$ cat src/rtl/signed_mac_pipe_if.sv
// Operand/result handshake bundle for signed_mac_pipe.
// The master side feeds operands and accepts results; the slave side is the MAC.
interface signed_mac_pipe_if #(
   parameter int IN_WIDTH  = 16,
   parameter int OUT_WIDTH = 2*IN_WIDTH
);
   logic                        in_valid;
   logic                        in_ready;
   logic                        in_first;
   logic                        in_last;
   logic signed [IN_WIDTH-1:0]  in0;
   logic signed [IN_WIDTH-1:0]  in1;
   logic                        out_valid;
   logic                        out_ready;
   logic signed [OUT_WIDTH-1:0] out_data;
   logic                        out_sat;

   modport master (
      output in_valid, in_first, in_last, in0, in1, out_ready,
      input  in_ready, out_valid, out_data, out_sat
   );

   modport slave (
      input  in_valid, in_first, in_last, in0, in1, out_ready,
      output in_ready, out_valid, out_data, out_sat
   );
endinterface

$ cat src/rtl/signed_mac_pipe.sv
// Three-stage signed multiply-accumulate: magnitudes, product, accumulate/emit.
// Define SIGNED_MAC_SAT_EN to saturate the result to OUT_WIDTH (else it wraps).
module signed_mac_pipe #(
   parameter int IN_WIDTH   = 16,
   parameter int GUARD_BITS = 8,
   parameter int OUT_WIDTH  = 2*IN_WIDTH
) (
   input  logic             CLK,
   input  logic             rst_n,
   signed_mac_pipe_if.slave bus
);
   localparam int PROD_W    = 2*IN_WIDTH;
   localparam int ACC_WIDTH = PROD_W + GUARD_BITS;

   function automatic logic [IN_WIDTH-1:0] mag(input logic [IN_WIDTH-1:0] v);
      // -2^(IN_WIDTH-1) negates to itself, which read unsigned is the right magnitude
      return v[IN_WIDTH-1] ? IN_WIDTH'(~v + 1'b1) : v;
   endfunction

   logic                        stall;
   logic [2:1]                  vld_pipe;
   logic [IN_WIDTH-1:0]         s1_mag0, s1_mag1;
   logic                        s1_sgn, s1_first, s1_last;
   logic [PROD_W-1:0]           mprod;
   logic signed [PROD_W-1:0]    s2_prod;
   logic                        s2_first, s2_last;
   logic signed [ACC_WIDTH-1:0] acc, acc_next;
   logic [OUT_WIDTH-1:0]        conv;
   logic                        clip;
   logic                        out_valid_q, out_sat_q;
   logic [OUT_WIDTH-1:0]        out_data_q;

   assign stall         = out_valid_q & ~bus.out_ready;
   assign bus.in_ready  = ~stall;
   assign bus.out_valid = out_valid_q;
   assign bus.out_data  = out_data_q;
   assign bus.out_sat   = out_sat_q;

   assign mprod = PROD_W'(s1_mag0) * PROD_W'(s1_mag1);

   always_comb begin
      acc_next = (s2_first ? '0 : acc) + ACC_WIDTH'(s2_prod);
`ifdef SIGNED_MAC_SAT_EN
      // In range only when every bit from OUT_WIDTH-1 upward equals the sign
      clip = ~((&acc_next[ACC_WIDTH-1:OUT_WIDTH-1]) | ~(|acc_next[ACC_WIDTH-1:OUT_WIDTH-1]));
      if (!clip)
         conv = acc_next[OUT_WIDTH-1:0];
      else if (acc_next[ACC_WIDTH-1])
         conv = {1'b1, {(OUT_WIDTH-1){1'b0}}};
      else
         conv = {1'b0, {(OUT_WIDTH-1){1'b1}}};
`else
      clip = 1'b0;
      conv = acc_next[OUT_WIDTH-1:0];
`endif
   end

   always_ff @(posedge CLK or negedge rst_n) begin
      if (!rst_n) begin
         vld_pipe    <= '0;
         s1_mag0     <= '0;
         s1_mag1     <= '0;
         s1_sgn      <= 1'b0;
         s1_first    <= 1'b0;
         s1_last     <= 1'b0;
         s2_prod     <= '0;
         s2_first    <= 1'b0;
         s2_last     <= 1'b0;
         acc         <= '0;
         out_valid_q <= 1'b0;
         out_data_q  <= '0;
         out_sat_q   <= 1'b0;
      end else if (!stall) begin
         vld_pipe <= {vld_pipe[1], bus.in_valid};
         s1_mag0  <= mag(bus.in0);
         s1_mag1  <= mag(bus.in1);
         s1_sgn   <= bus.in0[IN_WIDTH-1] ^ bus.in1[IN_WIDTH-1];
         s1_first <= bus.in_first;
         s1_last  <= bus.in_last;
         s2_prod  <= s1_sgn ? -mprod : mprod;
         s2_first <= s1_first;
         s2_last  <= s1_last;
         if (vld_pipe[2])
            acc <= acc_next;
         // Not stalled means the held result (if any) was taken this cycle
         if (vld_pipe[2] && s2_last) begin
            out_valid_q <= 1'b1;
            out_data_q  <= conv;
            out_sat_q   <= clip;
         end else begin
            out_valid_q <= 1'b0;
         end
      end
   end
endmodule

$ cat src/flat_wrapper.sv
// flat-port wrapper written by rule: the top's interface ports become plain ports
module signed_mac_pipe_flat 
#(
   parameter int IN_WIDTH   = 16,
   parameter int GUARD_BITS = 8,
   parameter int OUT_WIDTH  = 2*IN_WIDTH
)
  (CLK, rst_n, bus_in_valid, bus_in_first, bus_in_last, bus_in0, bus_in1, bus_out_ready, bus_in_ready, bus_out_valid, bus_out_data, bus_out_sat);
  signed_mac_pipe_if #(.IN_WIDTH(IN_WIDTH), .OUT_WIDTH(OUT_WIDTH)) bus_i ();
  input  logic CLK;
  input  logic rst_n;
  input wire logic [$bits(bus_i.in_valid)-1:0] bus_in_valid;
  input wire logic [$bits(bus_i.in_first)-1:0] bus_in_first;
  input wire logic [$bits(bus_i.in_last)-1:0] bus_in_last;
  input wire logic [$bits(bus_i.in0)-1:0] bus_in0;
  input wire logic [$bits(bus_i.in1)-1:0] bus_in1;
  input wire logic [$bits(bus_i.out_ready)-1:0] bus_out_ready;
  output wire logic [$bits(bus_i.in_ready)-1:0] bus_in_ready;
  output wire logic [$bits(bus_i.out_valid)-1:0] bus_out_valid;
  output wire logic [$bits(bus_i.out_data)-1:0] bus_out_data;
  output wire logic [$bits(bus_i.out_sat)-1:0] bus_out_sat;
  assign bus_i.in_valid = bus_in_valid;
  assign bus_i.in_first = bus_in_first;
  assign bus_i.in_last = bus_in_last;
  assign bus_i.in0 = bus_in0;
  assign bus_i.in1 = bus_in1;
  assign bus_i.out_ready = bus_out_ready;
  assign bus_in_ready = bus_i.in_ready;
  assign bus_out_valid = bus_i.out_valid;
  assign bus_out_data = bus_i.out_data;
  assign bus_out_sat = bus_i.out_sat;
  signed_mac_pipe #(.IN_WIDTH(IN_WIDTH), .GUARD_BITS(GUARD_BITS), .OUT_WIDTH(OUT_WIDTH)) u_core (.CLK(CLK), .rst_n(rst_n), .bus(bus_i));
endmodule
$ cat config.mk
export PLATFORM = ihp-sg13g2
export DESIGN_NAME = signed_mac_pipe_flat
export DESIGN_NICKNAME = d
export VERILOG_FILES = /design/src/rtl/signed_mac_pipe_if.sv /design/src/rtl/signed_mac_pipe.sv /design/src/flat_wrapper.sv
export SDC_FILE = /design/constraint.sdc
export NUM_CORES = 1
export LEC_CHECK = 0
export BUFFER_PORTS_ARGS = -buffer_cell sg13g2_buf_4
export CAP_MARGIN = 15
export CORE_ASPECT_RATIO = 1.5
export CORE_MARGIN = 35
export CORE_UTILIZATION = 55
export DETAILED_ROUTE_END_ITERATION = 10
export PLACE_DENSITY = 0.83
export REMOVE_ABC_BUFFERS = 1
export SLEW_MARGIN = 30
export SYNTH_ARGS = -nofsm -noshare
export SYNTH_HDL_FRONTEND = slang
export SYNTH_SLANG_ARGS = --single-unit
$ cat constraint.sdc
create_clock -name CLK -period 11.5 [get_ports CLK]
set_clock_uncertainty 0.2 [all_clocks]
set_input_delay 0.575 -clock CLK [delete_from_list [all_inputs] [get_ports CLK]]
set_output_delay 0.575 -clock CLK [all_outputs]
set_load 0.05 [all_outputs]
$ cat ihp-sg13g2_excerpts/config.mk
# Excerpt of ihp-sg13g2/config.mk
# The design's config.mk overrides what is set with ?=.
export DONT_USE_CELLS += \
sg13g2_lgcp_1 \
sg13g2_sighold \
sg13g2_slgcp_1 \
sg13g2_dfrbp_2
export CORE_MARGIN ?= 17.5
export PLACE_DENSITY ?= 0.65
export MIN_ROUTING_LAYER    ?= Metal2
export MAX_ROUTING_LAYER    ?= Metal5
$ cat ihp-sg13g2_excerpts/tech.lef
# Excerpt of ihp-sg13g2/lef/sg13g2_tech.lef
LAYER Metal2
  TYPE ROUTING ;
  DIRECTION VERTICAL ;
  PITCH 0.48 ;
  WIDTH 0.20 ;
END Metal2
LAYER Metal3
  TYPE ROUTING ;
  DIRECTION HORIZONTAL ;
  PITCH 0.42 ;
  WIDTH 0.20 ;
END Metal3
LAYER Metal4
  TYPE ROUTING ;
  DIRECTION VERTICAL ;
  PITCH 0.48 ;
  WIDTH 0.20 ;
END Metal4
LAYER Metal5
  TYPE ROUTING ;
  DIRECTION HORIZONTAL ;
  PITCH 0.42 ;
  WIDTH 0.20 ;
END Metal5
# Excerpt of ihp-sg13g2/lef/sg13g2_stdcell.lef
SITE CoreSite
  CLASS CORE ;
  SIZE 0.48 BY 3.78 ;
END CoreSite
$ cat ihp-sg13g2_excerpts/setRC.tcl
# Excerpt of ihp-sg13g2/setRC.tcl
# Resistance in kohm and capacitance in pF, per um of wire. Final timing uses extracted values instead.
set_layer_rc -layer Metal2 -resistance 2.53519E-03 -capacitance 1.69121E-04
set_layer_rc -layer Metal3 -resistance 1.54329E-03 -capacitance 1.82832E-04
set_layer_rc -layer Metal4 -resistance 6.31424E-04 -capacitance 1.66454E-04
set_layer_rc -layer Metal5 -resistance 6.84051E-04 -capacitance 8.57431E-05
set_wire_rc -signal -resistance 2.07259E-03 -capacitance 1.73072E-04
set_wire_rc -clock -resistance 2.48603E-03 -capacitance 1.44812E-04
$ cat ihp-sg13g2_excerpts/cells.lib
/* An excerpt, not the whole library; the values are those that the flow read. It holds, for a
   selection of cell families, the type with the most instances after synthesis (run 1). Some cells
   of the worst setup path after synthesis (run 1) are included. Delay tables are given for some
   arcs of that path, cut to the rows and columns near its slews and loads. Where several tables fit
   an arc's edges, the slowest sets its delay; tables that set no delay on this path are left out.
   Further tables are examples, with their first few index points only. Other cells, attributes and
   tables are omitted. */
/* ihp-sg13g2/lib/sg13g2_stdcell_typ_1p20V_25C.lib */
library (sg13g2_stdcell_typ_1p20V_25C) {
  delay_model : table_lookup;
  capacitive_load_unit (1,pf);
  leakage_power_unit : "1pW";
  time_unit : "1ns";
  voltage_unit : "1V";
  nom_temperature : 25;
  nom_voltage : 1.2;
  operating_conditions (sg13g2_stdcell_typ_1p20V_25C) {
    process : 1;
    temperature : 25;
    voltage : 1.2;
  }
  power_lut_template (POWER_7x7ds1) {
    variable_1 : input_transition_time;
    variable_2 : total_output_net_capacitance;
  }
  lu_table_template (TIMING_DELAY_7x7ds1) {
    variable_1 : input_net_transition;
    variable_2 : total_output_net_capacitance;
  }
  cell (sg13g2_a21oi_2) {
    area : 14.5152;
    pin (Y) {
      direction : "output";
      function : "!((A1*A2)+B1)";
      timing () {
        related_pin : "B1";
        timing_sense : negative_unate;
        timing_type : combinational;
        when : "(A1 * !A2)";
        cell_rise (TIMING_DELAY_7x7ds1) {
          index_1 ("0.0966, 0.174");
          index_2 ("0.001, 0.0468, 0.078");
          values ( \
            "0.0660543, 0.212434, 0.303201", \
            "0.0811689, 0.246335, 0.338157" \
          );
        }
      }
    }
    pin (A1) {
      direction : "input";
      capacitance : 0.00581304;
      rise_capacitance : 0.00575811;
      fall_capacitance : 0.00586796;
    }
    pin (A2) {
      direction : "input";
      capacitance : 0.00608028;
      rise_capacitance : 0.00617136;
      fall_capacitance : 0.0059892;
    }
    pin (B1) {
      direction : "input";
      capacitance : 0.00564011;
      rise_capacitance : 0.00578165;
      fall_capacitance : 0.00549856;
    }
  }
  cell (sg13g2_buf_1) {
    area : 7.2576;
    cell_leakage_power : 110.317;
    pin (X) {
      direction : "output";
      function : "A";
    }
    pin (A) {
      direction : "input";
      capacitance : 0.00226339;
      rise_capacitance : 0.00229273;
      fall_capacitance : 0.00223405;
    }
  }
  cell (sg13g2_buf_2) {
    area : 9.072;
    pin (X) {
      direction : "output";
      function : "A";
      timing () {
        related_pin : "A";
        timing_sense : positive_unate;
        timing_type : combinational;
        cell_rise (TIMING_DELAY_7x7ds1) {
          index_1 ("0.0186, 0.0966, 0.174");
          index_2 ("0.001, 0.0468");
          values ( \
            "0.0560683, 0.126202", \
            "0.0935084, 0.164723", \
            "0.117733, 0.190429" \
          );
        }
      }
    }
    pin (A) {
      direction : "input";
      capacitance : 0.00261926;
      rise_capacitance : 0.002663;
      fall_capacitance : 0.00257552;
    }
  }
  cell (sg13g2_dfrbpq_1) {
    area : 48.9888;
    pin (Q) {
      direction : "output";
      function : "IQ";
      timing () {
        related_pin : "CLK";
        timing_sense : non_unate;
        timing_type : rising_edge;
        cell_rise (TIMING_DELAY_7x7ds1) {
          index_1 ("0.0186, 0.0966");
          index_2 ("0.001, 0.0234");
          values ( \
            "0.156312, 0.221556", \
            "0.193883, 0.259702" \
          );
        }
      }
    }
    pin (CLK) {
      direction : "input";
      capacitance : 0.00276968;
      rise_capacitance : 0.00296935;
      fall_capacitance : 0.00253673;
    }
    pin (D) {
      direction : "input";
      capacitance : 0.00141962;
      rise_capacitance : 0.00140953;
      fall_capacitance : 0.00142972;
    }
    pin (RESET_B) {
      direction : "input";
      capacitance : 0.00508666;
      rise_capacitance : 0.00509659;
      fall_capacitance : 0.00507838;
    }
    ff (IQ,IQN) {
      clear : "RESET_B'";
      clocked_on : "CLK";
      next_state : "D";
    }
  }
  cell (sg13g2_mux2_1) {
    area : 18.144;
    pin (X) {
      direction : "output";
      function : "(!S*A0)+(S*A1)";
      timing () {
        related_pin : "A1";
        timing_sense : positive_unate;
        timing_type : combinational;
        cell_rise (TIMING_DELAY_7x7ds1) {
          index_1 ("0.0186, 0.0966, 0.174");
          index_2 ("0.001, 0.0234");
          values ( \
            "0.0739772, 0.147182", \
            "0.10688, 0.181721", \
            "0.128941, 0.206308" \
          );
        }
      }
    }
    pin (A0) {
      direction : "input";
      capacitance : 0.00278055;
      rise_capacitance : 0.00282301;
      fall_capacitance : 0.00273808;
    }
    pin (A1) {
      direction : "input";
      capacitance : 0.00288461;
      rise_capacitance : 0.0029269;
      fall_capacitance : 0.00284232;
    }
    pin (S) {
      direction : "input";
      capacitance : 0.00505031;
      rise_capacitance : 0.00509659;
      fall_capacitance : 0.00500403;
    }
  }
  cell (sg13g2_nand2_1) {
    area : 7.2576;
    cell_leakage_power : 81.2456;
    pin (Y) {
      direction : "output";
      function : "!(A*B)";
      internal_power () {
        related_pin : "B";
        rise_power (POWER_7x7ds1) {
          index_1 ("0.0186, 0.0966, 0.174");
          index_2 ("0.001, 0.0234, 0.039");
          values ( \
            "0.00191815, 0.00206323, 0.00203896", \
            "0.00176814, 0.00192937, 0.00193448", \
            "0.00188254, 0.00186873, 0.00190522" \
          );
        }
      }
    }
    pin (A) {
      direction : "input";
      capacitance : 0.00288593;
      rise_capacitance : 0.00292764;
      fall_capacitance : 0.00284422;
    }
    pin (B) {
      direction : "input";
      capacitance : 0.00297812;
      rise_capacitance : 0.00309603;
      fall_capacitance : 0.0028602;
    }
  }
  cell (sg13g2_nand4_1) {
    area : 10.8864;
    pin (Y) {
      direction : "output";
      function : "!(A*B*C*D)";
      timing () {
        related_pin : "D";
        timing_sense : negative_unate;
        timing_type : combinational;
        cell_fall (TIMING_DELAY_7x7ds1) {
          index_1 ("0.0186, 0.0966");
          index_2 ("0.001, 0.0234, 0.039");
          values ( \
            "0.0829563, 0.26089, 0.383439", \
            "0.108794, 0.289985, 0.412895" \
          );
        }
      }
    }
    pin (A) {
      direction : "input";
      capacitance : 0.00287103;
      rise_capacitance : 0.00290247;
      fall_capacitance : 0.00283958;
    }
    pin (B) {
      direction : "input";
      capacitance : 0.00301034;
      rise_capacitance : 0.00310698;
      fall_capacitance : 0.00291369;
    }
    pin (C) {
      direction : "input";
      capacitance : 0.00302907;
      rise_capacitance : 0.00313842;
      fall_capacitance : 0.00291972;
    }
    pin (D) {
      direction : "input";
      capacitance : 0.00299934;
      rise_capacitance : 0.00312127;
      fall_capacitance : 0.00287742;
    }
  }
  cell (sg13g2_o21ai_1) {
    area : 9.072;
    cell_leakage_power : 126.64;
    pin (Y) {
      direction : "output";
      function : "!((A1+A2)*B1)";
      timing () {
        related_pin : "A2";
        timing_sense : negative_unate;
        timing_type : combinational;
        cell_fall (TIMING_DELAY_7x7ds1) {
          index_1 ("0.0186, 0.0966");
          index_2 ("0.001, 0.0234, 0.039");
          values ( \
            "0.0393224, 0.133673, 0.19786", \
            "0.0625656, 0.168741, 0.233757" \
          );
        }
      }
    }
    pin (A1) {
      direction : "input";
      capacitance : 0.00337155;
      rise_capacitance : 0.00346418;
      fall_capacitance : 0.00327892;
    }
    pin (A2) {
      direction : "input";
      capacitance : 0.0033406;
      rise_capacitance : 0.00352754;
      fall_capacitance : 0.00315366;
    }
    pin (B1) {
      direction : "input";
      capacitance : 0.00320963;
      rise_capacitance : 0.00329962;
      fall_capacitance : 0.00311964;
    }
  }
  cell (sg13g2_xnor2_1) {
    area : 14.5152;
    cell_leakage_power : 194.767;
    pin (Y) {
      direction : "output";
      function : "!(A^B)";
      timing () {
        related_pin : "A";
        timing_sense : positive_unate;
        timing_type : combinational;
        when : "B";
        cell_rise (TIMING_DELAY_7x7ds1) {
          index_1 ("0.0186, 0.0966, 0.174");
          index_2 ("0.001, 0.0234");
          values ( \
            "0.0729248, 0.140903", \
            "0.10391, 0.172873", \
            "0.125105, 0.195179" \
          );
        }
      }
      timing () {
        related_pin : "A";
        timing_sense : non_unate;
        timing_type : combinational;
        cell_rise (TIMING_DELAY_7x7ds1) {
          index_1 ("0.0186, 0.0966, 0.174, 0.3294");
          index_2 ("0.001, 0.0234");
          values ( \
            "0.0543961, 0.186415", \
            "0.0819378, 0.218583", \
            "0.0990472, 0.246367", \
            "0.12188, 0.295512" \
          );
        }
      }
      internal_power () {
        related_pin : "B";
        rise_power (POWER_7x7ds1) {
          index_1 ("0.0186, 0.0966");
          index_2 ("0.001, 0.0234");
          values ( \
            "0.00795466, 0.0079216", \
            "0.00761747, 0.00777512" \
          );
        }
      }
    }
    pin (A) {
      direction : "input";
      capacitance : 0.00562179;
      rise_capacitance : 0.00565498;
      fall_capacitance : 0.0055886;
    }
    pin (B) {
      direction : "input";
      capacitance : 0.00508831;
      rise_capacitance : 0.00510961;
      fall_capacitance : 0.00506701;
    }
  }
}
; Use of the excerpt's cells after synthesis (run 1)
[synth_cell_usage]
columns = cell, n, total_area_um2
row1 = nand2_1, 565, 4100.5
row2 = xnor2_1, 410, 5951.2
row3 = o21ai_1, 377, 3420.1
row4 = buf_1, 267, 1937.8
row5 = dfrbpq_1, 136, 6662.5
row6 = nand4_1, 59, 642.3
row7 = buf_2, 46, 417.3
row8 = mux2_1, 34, 616.9
row9 = a21oi_2, 1, 14.5
row10 = other types (25), 1378, 13976.5
row11 = total, 3273, 37739.7

; Worst setup path after synthesis (run 1), arc by arc
; No wires, ideal clock.
[synth_path_start]
path_type = flip-flop to flip-flop
launch_clock_arrival_ns = 0.0000
[synth_path_arcs]
columns = cell, arc, edge_in_out, input_transition_ns, fanout, output_load_pF, cell_delay_ns, out_arrival_ns
row1 = dfrbpq_1, CLK to Q, rise to rise, 0.0000, 1, 0.0027, 0.1522, 0.1522
row2 = buf_2, A to X, rise to rise, 0.0235, 5, 0.0161, 0.0815, 0.2337
row3 = buf_4, A to X, rise to rise, 0.0444, 10, 0.0308, 0.1091, 0.3428
row4 = nand2_1, A to Y, rise to fall, 0.0483, 1, 0.0050, 0.0571, 0.4000
row5 = xor2_1, B to X, fall to rise, 0.0461, 2, 0.0103, 0.1158, 0.5158
row6 = xor2_1, B to X, rise to rise, 0.1139, 2, 0.0086, 0.1552, 0.6709
row7 = xnor2_1, A to Y, rise to rise, 0.1024, 1, 0.0023, 0.1095, 0.7804
row8 = buf_1, A to X, rise to rise, 0.0712, 6, 0.0256, 0.1443, 0.9247
row9 = mux2_1, S to X, rise to fall, 0.1128, 4, 0.0114, 0.2070, 1.1317
row10 = nor2_1, A to Y, fall to rise, 0.0593, 2, 0.0087, 0.1009, 1.2326
row11 = xnor2_1, A to Y, rise to rise, 0.0932, 4, 0.0143, 0.1617, 1.3943
row12 = a21o_1, A1 to X, rise to rise, 0.1505, 1, 0.0023, 0.1385, 1.5328
row13 = [7 not listed], --, --, --, --, --, --, --
row14 = xnor2_1, A to Y, rise to rise, 0.0439, 2, 0.0086, 0.1084, 2.5742
row15 = nand4_1, A to Y, rise to fall, 0.1132, 2, 0.0084, 0.1495, 2.7236
row16 = a21oi_2, B1 to Y, fall to rise, 0.1381, 4, 0.0116, 0.1103, 2.8339
row17 = nand4_1, D to Y, rise to fall, 0.0910, 3, 0.0114, 0.1906, 3.0245
row18 = nor4_2, C to Y, fall to rise, 0.1674, 3, 0.0080, 0.1730, 3.1975
row19 = and2_1, B to X, rise to rise, 0.1417, 2, 0.0060, 0.1298, 3.3274
row20 = nand4_1, B to Y, rise to fall, 0.0418, 3, 0.0104, 0.1548, 3.4822
row21 = nor4_2, D to Y, fall to rise, 0.1558, 2, 0.0082, 0.1454, 3.6275
row22 = nand2_2, B to Y, rise to fall, 0.1453, 2, 0.0060, 0.0794, 3.7069
row23 = o21ai_1, A2 to Y, fall to rise, 0.0496, 1, 0.0029, 0.0840, 3.7908
row24 = mux2_1, A1 to X, rise to rise, 0.0702, 1, 0.0035, 0.1041, 3.8950
row25 = o21ai_1, A2 to Y, rise to fall, 0.0358, 1, 0.0014, 0.0463, 3.9413
[synth_path_end]
arrival_ns = 3.9413
required_ns = 11.1736
setup_slack_ns = 7.2323

==> results.txt, run 1 <==
The flow ran to the end, but the final reports show violations. The checks that failed: fanout limit. The worst setup path is launched from a flop. The count of buffers inserted at the top-level ports came out at 71.

The number of nets at the end of the flow is 3305. Along the worst path, the maximum fanout reaches 8. The number of max-fanout violations in the final report came out at 1. Once the clock tree was built, the setup fixing pass inserted 0 buffers. The cell depth of the worst flop-to-flop path came out at 28.

The tree is rooted in a buf_16. The filler cell count is 3946. The endpoint of the worst-slack reg-to-reg timing path is u_core.s2_prod[31]. After floorplanning, the core was sized to cover 67800 um2.

On the critical path, the stage with the largest delay is an instance of a221oi_1. The path class of the tightest hold or removal check is reg -> reg. The data required time of the worst path is 11.47 ns.

The area of the die is 111000 um2. For the pin with the worst max-slew slack, the measured transition is 0.590 ns. Post-CTS repair changed the size of 0 cells. After synthesis the netlist holds a flip-flop and latch count of 136. In this design, the critical path's most frequently occurring cell is o21ai_1. The overall fraction of global-route tracks in use came out at 0.0800. The final period demand of the worst path came out at 5.67 ns. Routability-driven placement finished with a final weighted congestion of 0.490. The detailed router finished its first iteration with 1324 violations. For hold timing, the worst endpoint is u_core.bus.out_data[11]. The number of placed instances, taps included, is 3216. The post-DP HPWL is 56.4 mm. The longest clock path from root to sink contains 3 buffers. The max-capacitance violation count came out at 0.

The first global-routing pass estimated 113 mm of wire. The share of final-layout standard cells stronger than drive strength 1 came out at 0.0382. Across the placement rows, the number of tap cells is 0. STA classifies the critical path endpoint as a flop. The clock slew at the register clock pins of the worst setup and hold paths came out at 0.02 ns. Leaving out fill and tap cells, the most frequent cells in the layout are nand2_1, xnor2_1, o21ai_1, buf_1, nor2_1. Among all flip-flop cells after synthesis, the most frequent one is dfrbpq_1.

The first detailed-routing pass ran for 5 iterations. The total negative setup slack came out at 0 ns. The worst reg-to-reg setup slack is 5.83 ns. The overall die width is 284 um.

The vias per cell came out at 6.29. Among cell families on the critical path, the largest total delay comes from simple AND/OR/NAND/NOR gates. In this run the most critical hold path is launched from u_core.bus.out_data[11].

The hold violation count in the final report came to 0. The maximum achievable frequency is 0.176 GHz. The H-tree depth is 5.

Counting instances, the worst hold path has a depth of 2. For this run, the register share of the synthesized area comes to 0.177. The number of cells produced by synthesis is 3273. The normalized max-slew margin is 0.765. The number of global-route vias before repair is 19.1k. In the routed design, unresolved DRC markers number 0.

The commonest non-fill, non-tap cell in the layout is nand2_1. The total inserted antenna cells came out at 0. After clock tree synthesis, the flow added hold-fix buffers numbering 0. The worst register-to-register path begins at u_core.s1_mag1[4]. The effective utilization at floorplan is 0.557. Each instance of the synthesized netlist takes up on average 11.5 um2. The number of nets with antenna violations after detailed routing came out at 0.

Dividing the detail-routed wire length by the instance count gives 21.1 um. Setup violations remaining at the end of the flow were counted as 0. The number of max-slew violations in the final report is 0. The data arrival time at the worst-slack endpoint is 5.64 ns. The final critical-path share of the clock period is 0.493. The number of top-level pins came out at 73. Together, buffers and inverters on the worst path number 3.

The aggregate global routing overflow is 0. The clock latency on the worst-skew pair is 0.31 ns. The die extent in y came out at 391 um. The post-layout instance count excluding filler cells came out at 3273. The area added between synthesis and finish came out at 5.13%. The wire length reported by the detailed router is 69.1 mm. The CTS tree is done. On the worst path, the slowest cell contributes a delay of 0.53 ns. The synthesized cell area is 37700 um2. The netlist uses 34 different library cells. The number of sinks handled by clock tree synthesis is 136. The routed via count is 20.6k. The initial antenna violation count is 0. The count of synthesis-stage warnings from yosys came out at 1. In this run, CTS created clock tree buffers numbering 49. The critical path is of the reg -> reg type.

Setup repair after global routing left no endpoint under its margin. The pin count of the biggest net entering global routing came out at 17. The floorplan row count came out at 84.
how the worst max path moves through the flow:
stage / start / endpoint / slack (ns) / cells past startpoint
finish: u_core.s1_mag1[4] / u_core.s2_prod[31] / 5.83 / 28
global route: u_core.s1_mag1[4] / u_core.s2_prod[31] / 5.30 / 28
CTS: u_core.s1_mag1[4] / u_core.s2_prod[31] / 5.99 / 28
detailed placement: u_core.s1_mag1[4] / u_core.s2_prod[31] / 5.96 / 28
global placement: u_core.s1_mag1[4] / u_core.s2_prod[31] / 6.08 / 27
floorplan: bus_out_ready / u_core.bus.out_data[17] / 5.71 / 5
final cells by class:
class	instances	area (um2)	share of cell area
timing repair buffer	287	2600	0.0655
tie	1	7.26	0.000183
clock inverter	8	43.5	0.00110
clock buffer	49	2220	0.0560
inverter	81	441	0.0111
multi-input combinational	2711	27700	0.698
sequential	136	6660	0.168
cells in the mapped netlist (67+ instances only):
cell type / n / area [um2]
a21oi_1: 180 / 1630
nor2b_1: 74 / 671
inv_1: 81 / 441
xnor2_1: 410 / 5950
nand2_1: 565 / 4100
a21o_1: 67 / 851
a22oi_1: 92 / 998
or2_1: 70 / 635
dfrbpq_1: 136 / 6660
and2_1: 86 / 780
xor2_1: 151 / 2190
nor2_1: 210 / 1520
buf_1: 267 / 1940
nand3_1: 76 / 689
o21ai_1: 377 / 3420
worst register-to-register path: cells and delay by family (launching register included):
kind                      cells  stage delay [ns]
buffers and inverters         3             0.50
DFF                           1             0.23
muxes                         1             0.11
xor gates and xnor gates      5             1.10
and+or+nand+nor              10             1.80
AOI/OAI and AO/OA             9             1.57
metal layers:
metal / share of wire / routed length (um) / vias to the layer above / GRT usage
Metal3: 0.41 / 28300 / 637 / 0.120
Metal2: 0.53 / 36900 / 8978 / 0.207
Metal4: 0.056 / 3880 / 0 / 0.00148
Metal5: 0 / 0 / - / 0
Metal1: - / - / 11000 / -
cell families (layout without fill, tap and decap cells):
family | count (synthesis) | after routing | synth area share
simple gates | 1347 | 1347 | 0.299
compound gates | 769 | 769 | 0.203
xor+xnor | 561 | 561 | 0.216
buf+inv | 425 | 425 | 0.0892
flops | 136 | 136 | 0.177
mux | 34 | 34 | 0.0163
other cells | 1 | 1 | 0.000192
through the flow:
step           cell area [um2]  hold WS [ns]   util  setup slack (ns)
2_1_floorplan            34800        0.0591      -              5.71
3_3_place_gp             37400        0.0691  0.552              6.08
3_5_place_dp             37400        0.0750  0.552              5.96
4_1_cts                  39700        0.0828  0.585              5.99
5_1_grt                  39700        0.0986  0.585              5.30
6_report                 39700        0.0785  0.585              5.83
sequential cells by signal, summed over array words and instances, names as in the netlist, 2 cells and up:
register,flops
u_core.bus.out_data,32
u_core.vld_pipe,2
u_core.acc,32
u_core.s1_mag1,16
u_core.s2_prod,32
u_core.s1_mag0,16
Power of run 1 is left out: the tool's default activity adds up to more than one toggle a clock period on the data nets, which glitch-free logic cannot reach.
==> inputs of run 2 (changes only) <==
--- a/config.mk
+++ b/config.mk
@@ -5,13 +5,14 @@
 export SDC_FILE = /design/constraint.sdc
 export NUM_CORES = 1
 export LEC_CHECK = 0
+export ABC_AREA = 1
 export BUFFER_PORTS_ARGS = -buffer_cell sg13g2_buf_4
 export CAP_MARGIN = 15
 export CORE_ASPECT_RATIO = 1.5
 export CORE_MARGIN = 35
 export CORE_UTILIZATION = 55
 export DETAILED_ROUTE_END_ITERATION = 10
-export PLACE_DENSITY = 0.83
+export PLACE_DENSITY = 0.86
 export REMOVE_ABC_BUFFERS = 1
 export SLEW_MARGIN = 30
 export SYNTH_ARGS = -nofsm -noshare
==> constraint.sdc (replaced) <==
create_clock -name CLK -period 4.75 [get_ports CLK]
set_clock_uncertainty 0.2 [all_clocks]
set_input_delay 0.2375 -clock CLK [delete_from_list [all_inputs] [get_ports CLK]]
set_output_delay 0.2375 -clock CLK [all_outputs]
set_load 0.05 [all_outputs]
==> run 2 against run 1 <==
  * The flow still finishes with violations (fanout limit)
  * Wire length shrank 6.8%
  * Via count shrank 13%
  * Critical endpoint is now u_core.s2_prod[30]
  * Area after synthesis shrank 16%
  * Register-to-register slack lost 5.5 ns
  * Sequential cell count is the same
  * Die area shrank 12%
  * Setup slack lost 5.5 ns
  * Largest cell class unchanged
  * Final area shrank 10%
==> results.txt, run 2 <==
The floorplan row count came out at 77. The routed length on Metal4 came out at 6.52 mm. The final critical-path share of the clock period came out at 0.941. The maximum achievable frequency came out at 0.224 GHz. The number of iterations in the first detailed-routing pass is 7. In the post-synthesis netlist, the biggest area contributors are dfrbpq_1, nand2_1, xor2_1. Compared with the post-synthesis result, the final layout area differs by 11.9%.

The final period demand of the worst path came out at 4.47 ns. The routed via count came out at 17.8k. In the synthesized netlist the dominant register cell turns out to be dfrbpq_1.

The aggregate global routing overflow came out at 0. The highest cell delay on the worst timing path is 0.26 ns. The run finished, with violations left.

The wire length per cell after detailed routing came out at 21.5 um. The H-tree generated during clock tree synthesis spans 5 levels. Of the cells placed in the final design, the portion with a size suffix greater than 1 is 0.118. The commonest cells after synthesis are nand2_1, inv_1, nor2_1. The slowest stage of the critical path is the dfrbpq_2 cell.

The data required time of the worst path came out at 4.72 ns. The hold violation count in the final report is 0. The multi-input combinational cells in the finished layout cover a total of 21700 um2. For this run, the number of Yosys warnings is 1. The number of max-fanout violations in the final report is 1.

The register bit total from synthesis came out at 136. The vias per cell is 5.95. The commonest non-fill, non-tap cell in the layout is nand2_1. In this run the clock root is driven by a buf_16. The post-DP HPWL is 51.8 mm.

Setup repair after global routing could not meet its margin everywhere. Of the post-synthesis cell area, the dominant cell type holds 0.209. For this run, the post-layout net count is 3023. Buffers placed on the I/O ports in this run total 71. The synthesized area divided by synthesized cell count came out at 11.5 um2.

The initial antenna violation count was 0. At the pin with the least slew margin, the transition time is 0.325 ns. The worst setup path is captured at a flop. TritonCTS built the clock tree. The wire length reported by the detailed router came out at 64.4 mm. The largest driver fanout on the critical path is 6.

In the routed design, unresolved DRC markers number 0. The number of max-slew violations in the final report is 0. The register cell area after layout is 6690 um2. No sink is reached through more buffers than the 3 on the longest clock path.

The final reports fail on fanout limit. The region available for standard cell placement spans 57000 um2. The final setup violation count is 0.

The class of the most critical setup path is reg -> reg. Headroom to the max-slew limit came out at 0.871. The iteration-0 DRC count of the detailed router came out at 1205. The total inserted antenna cells came out at 0. Entering global routing, the biggest net connects 17 pins. The max-capacitance violation count is 0. The die covers 97100 um2.

The most instantiated library cell after synthesis is nand2_1. The first global-routing pass estimated 100 mm of wire. The worst hold path belongs to the class in -> reg. The sequential element share of the synthesized area is 0.209.

The effective utilization at floorplan came out at 0.558. The die extent in y is 365 um. The number of global-route vias before repair is 16.1k.

The tightest hold path in the finished design has a slack of 0.0390 ns. The weighted congestion reported at the end of routability-driven placement is 0.492. The number of top-level pins is 73.

Across every metal layer, demand over resource in global routing totals 0.0845. For the worst setup path, the data arrival time is 4.44 ns. The sum of Metal3 wire segment lengths after detailed routing is 22.3 mm.

The post-synthesis cell type with the largest combined area is dfrbpq_1. STA classifies the critical path startpoint as a flop. The synthesized cell area is 31800 um2. For the worst-skew pair, the clock arrives at the later sink with an insertion delay of 0.31 ns. Clock-pin slew was measured on the worst setup and hold paths at 0.02 ns.

The most numerous cell type found on the critical path is nand2_2. The TritonCTS buffer count came out at 49. The number of unique standard cell types used by synthesis came out at 35.

In this run the horizontal extent of the chip is 266 um. The number of tapcells came out at 0. The number of nets with antenna violations after detailed routing is 0.

The number of cells produced by synthesis came out at 2760. The wire length the detailed router placed on Metal2 is 35.5 mm. The number of sinks handled by clock tree synthesis is 136. Leaving out fill and tap cells, the most frequent cells in the layout are nand2_1, inv_1, nor2_1, xor2_1, xnor2_1.

The filler cell count came out at 3040.
-- run 2: through the flow --
stage,worst slack (ns),setup TNS [ns],cells,util,cell area (um2)
after floorplan,0.690,0,2632,-,30000
after global placement,0.309,0,2849,0.563,32100
after CTS,0.102,0,2939,0.612,34900
after global routing,-0.0530,-0.0539,2991,0.624,35600
after detailed placement,0.161,0,2849,0.563,32100
final,0.279,0,2991,0.624,35600
-- run 2: final timing paths --
path,from,to,slack (ns),cells past startpoint
min reg2reg,u_core.bus.out_data[20],u_core.bus.out_data[20],0.09,2
min in group asynchronous,rst_n,u_core.s2_prod[28],0.33,2
max in group asynchronous,rst_n,u_core.s1_mag1[1],2.97,6
max reg2reg,u_core.s1_mag0[2],u_core.s2_prod[30],0.28,45
max,u_core.s1_mag0[2],u_core.s2_prod[30],0.28,45
min,bus_in0[7],u_core.s1_mag0[7],0.04,3
-- run 2: timing repair --
| item | in CTS | in global routing |
|---|---|---|
| hold buffers | 33 | 0 |
| hold endpoints to repair | 33 | 0 |
| endpoints found under the setup margin | 0 | 12 |
| setup buffers | 0 | 52 |
| gates resized for setup | 0 | 81 |
-- run 2: kinds of logic after synthesis --
logic type / share of synthesized area
AND/OR/NAND/NOR: 0.343
flip-flops: 0.209
AO/OA/AOI/OAI: 0.117
other: 0.000228
buffers and inverters: 0.111
multiplexers: 0.00399
XOR/XNOR: 0.215
-- run 2: area by class of cell --
class / instances / area share
clock buffers: 49 / 0.0625
clock inverters: 8 / 0.00122
inverters: 304 / 0.0475
flip-flops and latches: 136 / 0.188
repair buffers: 302 / 0.0910
tie cells: 1 / 0.000204
multi-input cells: 2191 / 0.610
-- run 2: critical path, delay by kind of cell (launching register included) --
family                 cells  cell delay [ns]
AO/OA/AOI/OAI              1             0.08
XOR/XNOR                   2             0.25
buffers and inverters      3             0.31
flip-flops                 1             0.26
AND/OR/NAND/NOR           39             3.26
-- run 2: routing by layer --
layer	track usage	share of wire	vias up
Metal5	0	0.00090	-
Metal3	0.106	0.35	885
Metal2	0.237	0.55	7801
Metal4	0.00858	0.10	5
Metal1	-	-	9118
Power of run 2 is left out for the same reason.
==> inputs of run 3 (changes only) <==
--- a/config.mk
+++ b/config.mk
@@ -8,11 +8,13 @@
 export ABC_AREA = 1
 export BUFFER_PORTS_ARGS = -buffer_cell sg13g2_buf_4
 export CAP_MARGIN = 15
+export CELL_PAD_IN_SITES_DETAIL_PLACEMENT = 0
+export CELL_PAD_IN_SITES_GLOBAL_PLACEMENT = 1
 export CORE_ASPECT_RATIO = 1.5
 export CORE_MARGIN = 35
-export CORE_UTILIZATION = 55
+export CORE_UTILIZATION = 45
 export DETAILED_ROUTE_END_ITERATION = 10
-export PLACE_DENSITY = 0.86
+export PLACE_DENSITY = 0.91
 export REMOVE_ABC_BUFFERS = 1
 export SLEW_MARGIN = 30
 export SYNTH_ARGS = -nofsm -noshare
==> constraint.sdc (replaced) <==
create_clock -name CLK -period 4.75 [get_ports CLK]
set_clock_uncertainty 0.2 [all_clocks]
set_input_delay 0.2375 -clock CLK [delete_from_list [all_inputs] [get_ports CLK]]
set_output_delay 0.2375 -clock CLK [all_outputs]
set_load 0.01 [all_outputs]
==> run 3 against run 2 <==
  * The flow still finishes with violations (fanout limit)
  * Final area about the same
  * Core utilization decreased by 11 points
  * Sequential cell count unchanged
  * Critical path depth decreased by 3
  * Sequential share of layout area about the same
  * Register-to-register slack lost 0.11 ns
  * Die area grew 17%
  * Via count decreased by 3.3%
  * Worst hold slack lost 0.028 ns
  * Wire length fell by 1.8%
  * Critical endpoint is now u_core.s2_prod[15]
==> results.txt, run 3 (synthesized netlist as in run 2, its figures left out) <==
The type of origin of the critical path is a flop. The final period demand of the worst path came out at 4.59 ns. Among all stages on the critical path, the largest delay is contributed by dfrbpq_1.

The flow inserted 0 tap cells. The worst hold-check path type is in -> reg. The TritonCTS buffer count is 49.

The initial antenna violation count came to 0. Entering global routing, the biggest net connects 17 pins. In this run, the number of DRC markers left after iteration 0 of detailed routing was 901.

The wire length per cell after detailed routing came out at 21.1 um. The worst setup path is captured at a flop. The clock tree buffer depth is 3. The data arrival time at the worst-slack endpoint came out at 4.55 ns.

The total area inside the core boundary comes to 69700 um2. The routed length on Metal4 is 3.91 mm. The detailed router put a total of 35.2 mm of wire on Metal2. For this configuration, the core starts out at a cell density of 0.456. In this run the top signal layer used is Metal5.

The hold violation count in the final report came out at 0. The number of max-slew violations in the final report is 0. The data required time of the worst path came out at 4.72 ns. The most numerous cell type found on the critical path is buf_1. The weighted congestion reported at the end of routability-driven placement is 0.492. The CTS tree is done.

The sum of Metal3 wire segment lengths after detailed routing came out at 24.1 mm. In this run the horizontal extent of the chip is 287 um. The number of sinks handled by clock tree synthesis is 136. The worst setup path is of the reg -> reg kind. Along the worst path, the maximum fanout reaches 7. For this block, the routed nets add up to 63.3 mm of wire. The global-route wire length before repair is 98.6 mm. The total inserted antenna cells came out at 0. The final critical-path share of the clock period came out at 0.965. The number of top-level pins is 73. Leaving out fill and tap cells, the most frequent cell in the layout is nand2_1. For this run, the post-layout net count is 3036. Clock tree synthesis selected as its root buffer the cell buf_16. The normalized max-slew margin came out at 0.860. Detailed placement finished with a half-perimeter wire length of 52.5 mm.

The number of global-route vias before repair came out at 16.1k. The share of final-layout standard cells stronger than drive strength 1 came out at 0.113. The final reports fail on fanout limit. In this run the cell area measured after placement is 32100 um2. The number of max-fanout violations in the final report came out at 1.

After detailed routing, the number of remaining DRC violations is 0. The total negative setup slack came out at 0 ns. The routed layout has 17.2k vias. The H-tree depth is 5.

Static timing analysis puts the maximum clock frequency at 0.218 GHz. The clock slew at the register clock pins of the worst setup and hold paths is 0.02 ns. The number of iterations in the first detailed-routing pass is 4. The floorplan row count came out at 85.

In this design, the stage delay of the slowest critical-path cell is 0.31 ns. The final non-filler cell area came out at 35600 um2. The actual slew at the worst max-slew pin is 0.352 ns.

The area added between synthesis and finish came out at 11.8%. Across every metal layer, demand over resource in global routing totals 0.0717. The max-capacitance violation count came out at 0. The flow ran to the end, but the final reports show violations. The count of buffers inserted at the top-level ports is 71. The floorplan step set the die height to 396 um. The clock latency on the worst-skew pair came out at 0.30 ns. The area of the die is 114000 um2. Once layout is complete, the utilization of the core stands at 0.510. In the layout the commonest cells are nand2_1, inv_1, nor2_1, xor2_1, xnor2_1. The aggregate global routing overflow is 0. Dividing the detail-routed via count by the number of cells gives 5.73.

The final setup violation count is 0. The number of nets with antenna violations after detailed routing is 0.
[run 3: cell types whose count changed in the layout (fill, tap and decap cells not counted), sizes merged]
cell / change
dlygate4sd3: -8
buf: +21
[run 3: layout make-up]
type                            count  area (um2)
Multi-Input combinational cell   2191       21700
Fill cell                        4216       34200
Tie cell                            1        7.26
Clock inverter                      8        43.5
Sequential cell                   136        6690
Inverter                          304        1690
Timing Repair Buffer              315        3230
Clock buffer                       49        2220
[run 3: path summary, 6_finish.rpt]
path	from	end	slack [ns]	cells past startpoint
worst max register to register	u_core.s1_mag1[9]	u_core.s2_prod[15]	0.16	42
max in group asynchronous	rst_n	u_core.s1_mag1[7]	2.86	6
worst max-delay path	u_core.s1_mag1[9]	u_core.s2_prod[15]	0.16	42
worst min register to register	u_core.bus.out_data[17]	u_core.bus.out_data[17]	0.09	2
worst min-delay path	bus_in0[11]	u_core.s1_mag0[11]	0.01	3
min in group asynchronous	rst_n	u_core.s2_prod[27]	0.35	2
[run 3: timing repair]
item / 4_1_cts / 5_1_grt
hold endpoints to repair: 27 / 0
gates resized for setup: 0 / 59
setup buffers: 0 / 68
endpoints found under the setup margin: 0 / 7
hold buffers: 25 / 0
[run 3: per-stage QoR]
stage | setup WS [ns] | hold WS (ns) | instances
detailed placement | 0.0555 | 0.0848 | 2854
floorplan | 0.691 | 0.0679 | 2632
global route | -0.203 | 0.00587 | 3004
finish | 0.164 | 0.0114 | 3004
CTS | 0.0525 | 0.00300 | 2936
global placement | 0.117 | 0.0801 | 2854
[run 3: critical path, delay by kind of cell, from the launching register on]
family	cells	cell delay, ns
AO/OA/AOI/OAI	2	0.17
AND/OR/NAND/NOR	12	1.10
XOR/XNOR	9	1.31
flip-flops	1	0.31
buffers and inverters	19	1.38
[run 3: per-layer routing]
layer	GRT usage	vias to the layer above
Metal5	0	-
Metal4	0.00196	5
Metal1	-	9148
Metal3	0.101	485
Metal2	0.194	7576
Power of run 3 is left out for the same reason.
